<file path="src/rtl/key_hash_unit_if.sv">
// -----------------------------------------------------------------------------
// key_hash_unit_if
// Purpose : groups the start/done handshake, the key/amount operands, the
//           288-bit random table and the hash results of key_hash_unit.
// Signals :
//   start        1   request a hash (controller -> hash unit)
//   key_in       8   key operand, captured on accepted start
//   amount_in    8   amount operand, captured on accepted start
//   random_table 288 chunk_1 at [287:256] ... chunk_8 at [63:32],
//                    buffer_chunk at [31:0]; held stable while busy
//   busy         1   hash in progress
//   done         1   one-cycle pulse, digest valid
//   digest       8   hash result, held until next accepted start or reset
//   round_idx    3   current 0-based round number (debug)
// Modports: master = transaction controller, slave = key_hash_unit.
// -----------------------------------------------------------------------------
interface key_hash_unit_if;
  logic         start;
  logic [7:0]   key_in;
  logic [7:0]   amount_in;
  logic [287:0] random_table;
  logic         busy;
  logic         done;
  logic [7:0]   digest;
  logic [2:0]   round_idx;

  modport master (
    output start, key_in, amount_in, random_table,
    input  busy, done, digest, round_idx
  );

  modport slave (
    input  start, key_in, amount_in, random_table,
    output busy, done, digest, round_idx
  );
endinterface

</file>
<file path="src/rtl/key_hash_unit.sv">
// -----------------------------------------------------------------------------
// key_hash_unit
// Purpose : multi-cycle hash of an 8-bit key and 8-bit amount against a
//           288-bit random table, one chunk round per cycle, producing an
//           8-bit digest for the downstream verify datapath.
// Ports   :
//   clock   in   system clock, rising edge
//   reset   in   synchronous active-high reset
//   bus     slave modport of key_hash_unit_if (start/key_in/amount_in/
//           random_table in; busy/done/digest/round_idx out)
// Params  : NUM_ROUNDS (1..8) chunk rounds, ROT (0..7) left-rotate per round.
// Option  : KEY_HASH_CHAIN_EN - when defined, the previous digest is folded
//           into the initial accumulator so successive hashes are chained.
// Timing  : start accepted at edge E -> done high in the cycle after edge
//           E+NUM_ROUNDS+1. done and digest are registered on the last round
//           edge so they are valid together during the FINISH cycle.
// -----------------------------------------------------------------------------
module key_hash_unit #(
  parameter int NUM_ROUNDS = 8,
  parameter int ROT        = 3
) (
  input  logic            clock,
  input  logic            reset,
  key_hash_unit_if.slave  bus
);

  typedef enum logic [1:0] {S_IDLE, S_LOAD, S_ROUND, S_FINISH} state_t;

  state_t     r_state, w_state_next;
  logic [7:0] r_key, w_key_next;
  logic [7:0] r_amount, w_amount_next;
  logic [7:0] r_acc, w_acc_next;
  logic [7:0] r_digest, w_digest_next;
  logic       r_busy, w_busy_next;
  logic       r_done, w_done_next;
  logic [2:0] r_round_idx, w_round_idx_next;

  // Only the low 16 bits of each chunk take part in a round.
  logic [15:0] w_chunk_lo [8];
  genvar gi;
  generate
    for (gi = 0; gi < 8; gi++) begin : g_chunk
      assign w_chunk_lo[gi] = bus.random_table[271 - 32*gi -: 16];
    end
  endgenerate

  logic [15:0] w_cur_chunk;
  logic [7:0]  w_round_acc;
  logic [7:0]  w_final_digest;
  logic [7:0]  w_load_acc;

  function automatic logic [7:0] rotl(input logic [7:0] v);
    logic [15:0] d;
    d = {v, v} << ROT;
    return d[15:8];
  endfunction

  assign w_cur_chunk = w_chunk_lo[r_round_idx];
  // 8-bit result drops the carry of the addition.
  assign w_round_acc = (rotl(r_acc) ^ w_cur_chunk[7:0]) + (w_cur_chunk[15:8] ^ r_key);
  assign w_final_digest = w_round_acc ^ bus.random_table[7:0] ^ bus.random_table[21:14];

`ifdef KEY_HASH_CHAIN_EN
  logic [7:0] r_prev_digest;
  always_ff @(posedge clock) begin
    if (reset)
      r_prev_digest <= 8'h00;
    else if (w_done_next)
      r_prev_digest <= w_final_digest;
  end
  assign w_load_acc = r_key ^ r_amount ^ r_prev_digest;
`else
  assign w_load_acc = r_key ^ r_amount;
`endif

  always_ff @(posedge clock) begin
    if (reset) begin
      r_state     <= S_IDLE;
      r_key       <= 8'h00;
      r_amount    <= 8'h00;
      r_acc       <= 8'h00;
      r_digest    <= 8'h00;
      r_busy      <= 1'b0;
      r_done      <= 1'b0;
      r_round_idx <= 3'd0;
    end else begin
      r_state     <= w_state_next;
      r_key       <= w_key_next;
      r_amount    <= w_amount_next;
      r_acc       <= w_acc_next;
      r_digest    <= w_digest_next;
      r_busy      <= w_busy_next;
      r_done      <= w_done_next;
      r_round_idx <= w_round_idx_next;
    end
  end

  always_comb begin
    w_state_next     = r_state;
    w_key_next       = r_key;
    w_amount_next    = r_amount;
    w_acc_next       = r_acc;
    w_digest_next    = r_digest;
    w_busy_next      = r_busy;
    w_done_next      = 1'b0;
    w_round_idx_next = r_round_idx;
    case (r_state)
      S_IDLE: begin
        if (bus.start) begin
          w_key_next    = bus.key_in;
          w_amount_next = bus.amount_in;
          w_busy_next   = 1'b1;
          w_state_next  = S_LOAD;
        end
      end
      S_LOAD: begin
        w_acc_next       = w_load_acc;
        w_round_idx_next = 3'd0;
        w_state_next     = S_ROUND;
      end
      S_ROUND: begin
        w_acc_next = w_round_acc;
        if (r_round_idx == 3'(NUM_ROUNDS - 1)) begin
          // Raise done with the final digest; round_idx keeps its last value.
          w_digest_next = w_final_digest;
          w_done_next   = 1'b1;
          w_busy_next   = 1'b0;
          w_state_next  = S_FINISH;
        end else begin
          w_round_idx_next = r_round_idx + 3'd1;
        end
      end
      S_FINISH: begin
        w_state_next = S_IDLE;
      end
      default: w_state_next = S_IDLE;
    endcase
  end

  assign bus.busy      = r_busy;
  assign bus.done      = r_done;
  assign bus.digest    = r_digest;
  assign bus.round_idx = r_round_idx;

endmodule

</file>
<file path="src/flat_wrapper.sv">
// flat-port wrapper written by rule: the top's interface ports become plain ports
module key_hash_unit_flat 
#(
  parameter int NUM_ROUNDS = 8,
  parameter int ROT        = 3
)
  (clock, reset, bus_start, bus_key_in, bus_amount_in, bus_random_table, bus_busy, bus_done, bus_digest, bus_round_idx);
  key_hash_unit_if bus_i ();
  input  logic clock;
  input  logic reset;
  input wire logic [$bits(bus_i.start)-1:0] bus_start;
  input wire logic [$bits(bus_i.key_in)-1:0] bus_key_in;
  input wire logic [$bits(bus_i.amount_in)-1:0] bus_amount_in;
  input wire logic [$bits(bus_i.random_table)-1:0] bus_random_table;
  output wire logic [$bits(bus_i.busy)-1:0] bus_busy;
  output wire logic [$bits(bus_i.done)-1:0] bus_done;
  output wire logic [$bits(bus_i.digest)-1:0] bus_digest;
  output wire logic [$bits(bus_i.round_idx)-1:0] bus_round_idx;
  assign bus_i.start = bus_start;
  assign bus_i.key_in = bus_key_in;
  assign bus_i.amount_in = bus_amount_in;
  assign bus_i.random_table = bus_random_table;
  assign bus_busy = bus_i.busy;
  assign bus_done = bus_i.done;
  assign bus_digest = bus_i.digest;
  assign bus_round_idx = bus_i.round_idx;
  key_hash_unit #(.NUM_ROUNDS(NUM_ROUNDS), .ROT(ROT)) u_core (.clock(clock), .reset(reset), .bus(bus_i));
endmodule
</file>
<file path="config.mk">
export PLATFORM = ihp-sg13g2
export DESIGN_NAME = key_hash_unit_flat
export DESIGN_NICKNAME = d
export VERILOG_FILES = /design/src/rtl/key_hash_unit_if.sv /design/src/rtl/key_hash_unit.sv /design/src/flat_wrapper.sv
export SDC_FILE = /design/constraint.sdc
export NUM_CORES = 1
export LEC_CHECK = 0
export ABC_CLOCK_PERIOD_IN_PS = 2900
export BUFFER_PORTS_ARGS = -buffer_cell sg13g2_buf_2
export CORE_ASPECT_RATIO = 1.25
export CORE_MARGIN = 25
export CORE_UTILIZATION = 46
export CTS_CLUSTER_SIZE = 7
export DETAILED_ROUTE_END_ITERATION = 6
export PLACE_DENSITY = 0.89
export SLEW_MARGIN = 15
export SYNTH_ARGS = -nofsm -noshare
export SYNTH_HDL_FRONTEND = slang
export SYNTH_SLANG_ARGS = --single-unit
</file>
<file path="constraint.sdc">
create_clock -name clock -period 2.9 [get_ports clock]
set_input_delay 0.435 -clock clock [delete_from_list [all_inputs] [get_ports clock]]
set_output_delay 0.435 -clock clock [all_outputs]
set_load 0.005 [all_outputs]
</file>
[Word-level counts from Yosys, hierarchy flattened]
Cells that the tools add are included.
Word-level totals
  register bits after elaboration: 39
  bits of input ports: 307
  output and inout bits: 13
  word-level logic and storage cells: 47
Cells by class
  $add $sub $neg: 2
  order comparisons: 1
  equal/unequal tests: 7
  muxes and demuxes: 13
  bitwise gates (word level): 7
  reductions and logical operators: 9
Operators with widths (number)
  $bmux W16 S3: 1
  $xor A8 B8 Y8: 5
  $mux W16: 2
  $pmux W8 S2: 1
  $add A8 B8 Y8: 1
  $pmux W2 S4: 1
  $reduce_and A2 Y1: 4
  $pmux W3 S2: 1
  $eq A2 B2 Y1 const B: 2
  $ge A4 B4 Y1 const B: 1
  $mux W2: 2
  $ne A2 B2 Y1 const B: 2
  $not A3 Y4: 1
  $reduce_bool A2 Y1: 2
  $add A3 B1 Y3 const B: 1
  $eq A3 B3 Y1 const B: 1
  $mux W1: 3
  $mux W3: 1
  $reduce_and A3 Y1: 1
  $eq A2 B1 Y1 const B: 1
  $logic_not A2 Y1: 1
  $ne A2 B1 Y1 const B: 1
  $pmux W1 S2: 1
  $reduce_or A2 Y1: 1
  $not A1 Y1: 1

[Logic depth before layout (Yosys ltp)]
  depth in word-level cells: 8
  mapped depth: 13
  gate-level depth less buffers: 10

[Worst setup path before layout]
No wires, ideal clock.
  path type: in2reg
  start: input port bus_random_table[160]
  end: register u_core.r_digest[7] (netlist: u_core.bus.digest[7])
  setup time: 0.134 ns
  data arrival time: 1.910 ns
  data required time: 2.766 ns
  path slack: 0.856 ns
  cell stages on the path: 11
  path buffers: 1
  cells stage by stage: mux2_1 -> mux4_1 -> xnor2_1 -> o21ai_1 -> nand2_1 -> a221oi_1 -> buf_4 -> a221oi_1 -> nor3_2 -> mux2_1 -> nor4_2
On the way
  word-level cells in the longest chain between the ends: 7
RTL lines
  start, declared: line flat_wrapper.sv:14  | input wire logic [$bits(bus_i.random_table)-1:0] bus_random_table;
  $bmux W16 S3: line key_hash_unit.sv:58  | assign w_cur_chunk = w_chunk_lo[r_round_idx];
  $mux W16 (not written as such) (2 in a row): line key_hash_unit.sv:58
  $xor A8 B8 Y8: line key_hash_unit.sv:60  | assign w_round_acc = (rotl(r_acc) ^ w_cur_chunk[7:0]) + (w_cur_chunk[15:8] ^ r_key);
  $add A8 B8 Y8: line key_hash_unit.sv:60
  $xor A8 B8 Y8 (2 in a row): line key_hash_unit.sv:61  | assign w_final_digest = w_round_acc ^ bus.random_table[7:0] ^ bus.random_table[21:14];
  end signal, assigned: line key_hash_unit.sv:91  | r_digest <= w_digest_next;
  end, declared: line key_hash_unit.sv:33  | logic [7:0] r_digest, w_digest_next;
Every way passes these cells. The select of a mux whose other input is x is not followed.
A chain may end at the register's enable or synchronous reset.

[Worst setup path in the final report]
  start: register u_core.r_round_idx[0] (netlist: u_core.bus.round_idx[0])
  end: register u_core.r_digest[7] (netlist: u_core.bus.digest[7])
On the way
  word-level cells in the longest chain between the ends: 8
  elaborated cells on any way between the ends: 11
  classes of those cells: add/sub: 1; eq/ne: 1; mux: 3; bitwise: 5; reduce/logical: 1
RTL lines
  start, declared: line key_hash_unit.sv:36  | logic [2:0] r_round_idx, w_round_idx_next;
  start signal, assigned: line key_hash_unit.sv:94  | r_round_idx <= w_round_idx_next;
  $not A3 Y4 (not written as such): line key_hash_unit.sv:58
  $bmux W16 S3: line key_hash_unit.sv:58
  $mux W16 (not written as such) (2 in a row): line key_hash_unit.sv:58
  $xor A8 B8 Y8: line key_hash_unit.sv:60
  $add A8 B8 Y8: line key_hash_unit.sv:60
  $xor A8 B8 Y8 (2 in a row): line key_hash_unit.sv:61
Several ways; a longest one is shown, not always the timed one. The select of a mux whose other input is x is not followed.

==> results.py <==
metrics = {
    "cells_and_area": {
        "layout_common_cells": "177 x buf_2, 50 x nand2_1, 41 x xnor2_1, 39 x dfrbpq_1, 39 x tiehi",
        "regArea_mm2": 0.00191,
        "layout-area-overhead-vs-synth_pct": 30.0,
        "fin_area_mm2": 0.00822,
        "fill_cells": 694,
        "finish.utilization_pct": 61.4,
        "antenna_cells": 0,
        "multi_input_area_mm2": 0.00401,
        "final_nets": 910,
        "layout_commonest_cell": "buf_2",
        "drive_gt1_share_pct": 31.6,
        "fin_cells": 602,
    },
    "worst_setup_path": {
        "critPathMaxStageDelay_ps": 350,
        "path_class": "reg -> reg",
        "cpMaxStageDelayCell": "a221oi_1",
        "start_kind": "register",
        "startpoint": "u_core.bus.round_idx[0]",
        "crit_path_max_fanout": 8,
        "r2r-start": "u_core.bus.round_idx[0]",
        "arrival_ps": 2690,
        "crit_chain": "buf_1 -> mux2_1 -> mux4_1 -> xnor2_1 -> o21ai_1 -> nand2_1 -> a221oi_1 -> a221oi_1 -> nor3_2 -> mux2_1 -> nor4_2",
        "required_ps": 2990,
        "worst_setup_path_end_kind": "register",
    },
    "timing": {
        "setup_ws_ps": 303,
        "clock_skew_ps": 6.08,
        "drv_fanout": 0,
        "setup-tns-final_ps": 0,
        "rsz0062_at_grt": "false",
        "fin_crit_ps": 2600,
        "max_slew_margin_pct": 83.7,
        "setup_viol": 0,
        "max_clock_freq_mhz": 385,
        "worst_pin_slew_ps": 409,
        "period_share_pct": 89.6,
        "finalHoldViolations": 0,
        "finalMaxSlewViolations": 0,
    },
    "routing": {
        "wl_metal2_mm": 10.3,
        "dr_wl_metal4_um": 730,
        "routed_wirelength_mm": 18.6,
        "ant_nets": 0,
        "vias": 3455,
        "dr.first_iter.drc_count": 286,
        "route.top_layer_used": "Metal4",
        "drc": 0,
        "wl_per_cell_um": 30.9,
        "drt_pass1_iterations": 4,
        "vias_per_cell": 5.74,
        "wl_metal3_mm": 7.59,
    },
    "floorplan": {
        "io_pins": 320,
        "tapCellCount": 0,
        "start_util_pct": 47.2,
        "dieArea_mm2": 0.0280,
        "coreArea_mm2": 0.0134,
        "die_h_um": 181,
        "fp.dieW_um": 155,
        "rows": 34,
    },
    "cts": {
        "tritoncts": "done",
        "cts-root-buf": "buf_4",
        "clock-sinks": 39,
        "h-tree-depth": 3,
        "clock_latency_ps": 230,
        "cts-buffers-inserted": 9,
        "clockBufferDepth": 2,
        "ctsHoldBuffers": 0,
        "clk_pin_slew_ps": 40,
        "cts_setup_buffers": 0,
        "ctsResizeCount": 0,
    },
    "synthesis": {
        "synth_ff_type": "dfrbpq_1",
        "syn_inst": 371,
        "ys_seq_area_share_pct": 30.2,
        "synth_cell_types": 33,
        "yosysWarnings": 1,
        "syn_avg_cell_area_um2": 17.0,
        "synth_area_mm2": 0.00632,
        "ys_seq_elements": 39,
    },
    "power_and_ir_drop": {
        "power-per-cell-area_mw_per_mm2": 190,
        "ir_drop_v": 0.00330,
        "p_leak_nw": 372,
    },
    "place": {
        "place_area_mm2": 0.00808,
        "dpl.hpwl_mm": 16.5,
        "port_buffers": 175,
        "dp_cells": 592,
        "place_ws_ps": 329,
        "gp_congestion": 0.604,
    },
    "global_route": {
        "grt_max_degree": 9,
        "grt_antenna_before_repair": 0,
        "grt.total_usage_pct": 8.87,
        "grt_pass1_wl_mm": 26.9,
        "grt-ovfl-total": 0,
        "grt_pass1_vias": 3464,
    },
    "min_path": {
        "min-delay-start": "u_core.bus.digest[5]",
        "hp-class": "reg -> reg",
    },
    "status": {
        "status": "complete, no violations",
    },
    "run": {
        "maxCapViolCount": 0,
    },
}
## cell type report
cell class / count / share of cell area [%]
multi-input combinational: 297 / 48.7
timing repair buffer: 210 / 22.5
inverter: 7 / 0.464
clock inverter: 1 / 0.0662
sequential: 39 / 23.2
clock buffer: 9 / 1.59
tie: 39 / 3.44
## registers in the layout (all words and copies together) (netlist names)
register and flops:
u_core.bus.busy 1, u_core.bus.round_idx 3, u_core.bus.digest 8, u_core.r_acc 8
u_core.bus.done 1, u_core.r_key 8, u_core.r_amount 8, u_core.r_state 2
## cell families after synthesis
group,share of synthesized area [%]
compound gates,9.44
xor+xnor,12.6
buf+inv,6.29
flops,30.2
mux,25.0
other cells,0.115
simple gates,16.3
## routing by layer
metal	up-vias	track usage, %
Metal1	1794	-
Metal2	1545	24.1
Metal3	116	12.4
Metal5	-	0
Metal4	0	0.240
## metrics by stage
stage               power [mW]  hold WS [ps]
floorplan                 1.17           281
global placement          1.30           285
detailed placement        1.32           289
CTS                       1.56           304
global route              1.64           320
finish                    1.56           299
## where the power goes
part,switching (mW),internal [mW]
Combinational,0.254,0.265
Clock,0.125,0.115
Sequential,0.0263,0.772
Total,0.405,1.15
## final timing paths
kind,to,slack [ps],depth (start not counted)
max,u_core.bus.digest[7],300,11
min,u_core.bus.digest[5],300,2
max reg2reg,u_core.bus.digest[7],300,11
min reg2reg,u_core.bus.digest[5],300,2
## Yosys cell counts (4+ instances only)
master    number  area (um^2)
mux4_1        30         1140
xor2_1        14          203
and2_1         4         36.3
nor3_1        11         99.8
o21ai_1       16          145
inv_1          7         38.1
buf_8          6          142
nand2b_1       4         36.3
a221oi_1       4         58.1
mux2_1        24          435
buf_1         14          102
dfrbpq_1      39         1910
xnor2_1       41          595
nor2_1        38          276
a21oi_1       38          345
nand2_1       50          363
## worst max-delay path, delay by kind of cell (launching register included)
family                    cells  cell delay [ps]
DFF                           1              300
muxes                         3              630
AOI/OAI and AO/OA             3              700
and+or+nand+nor               3              400
buffers and inverters         1              270
xor gates and xnor gates      1              160
Note: power is estimated with default switching activity, not from simulation.
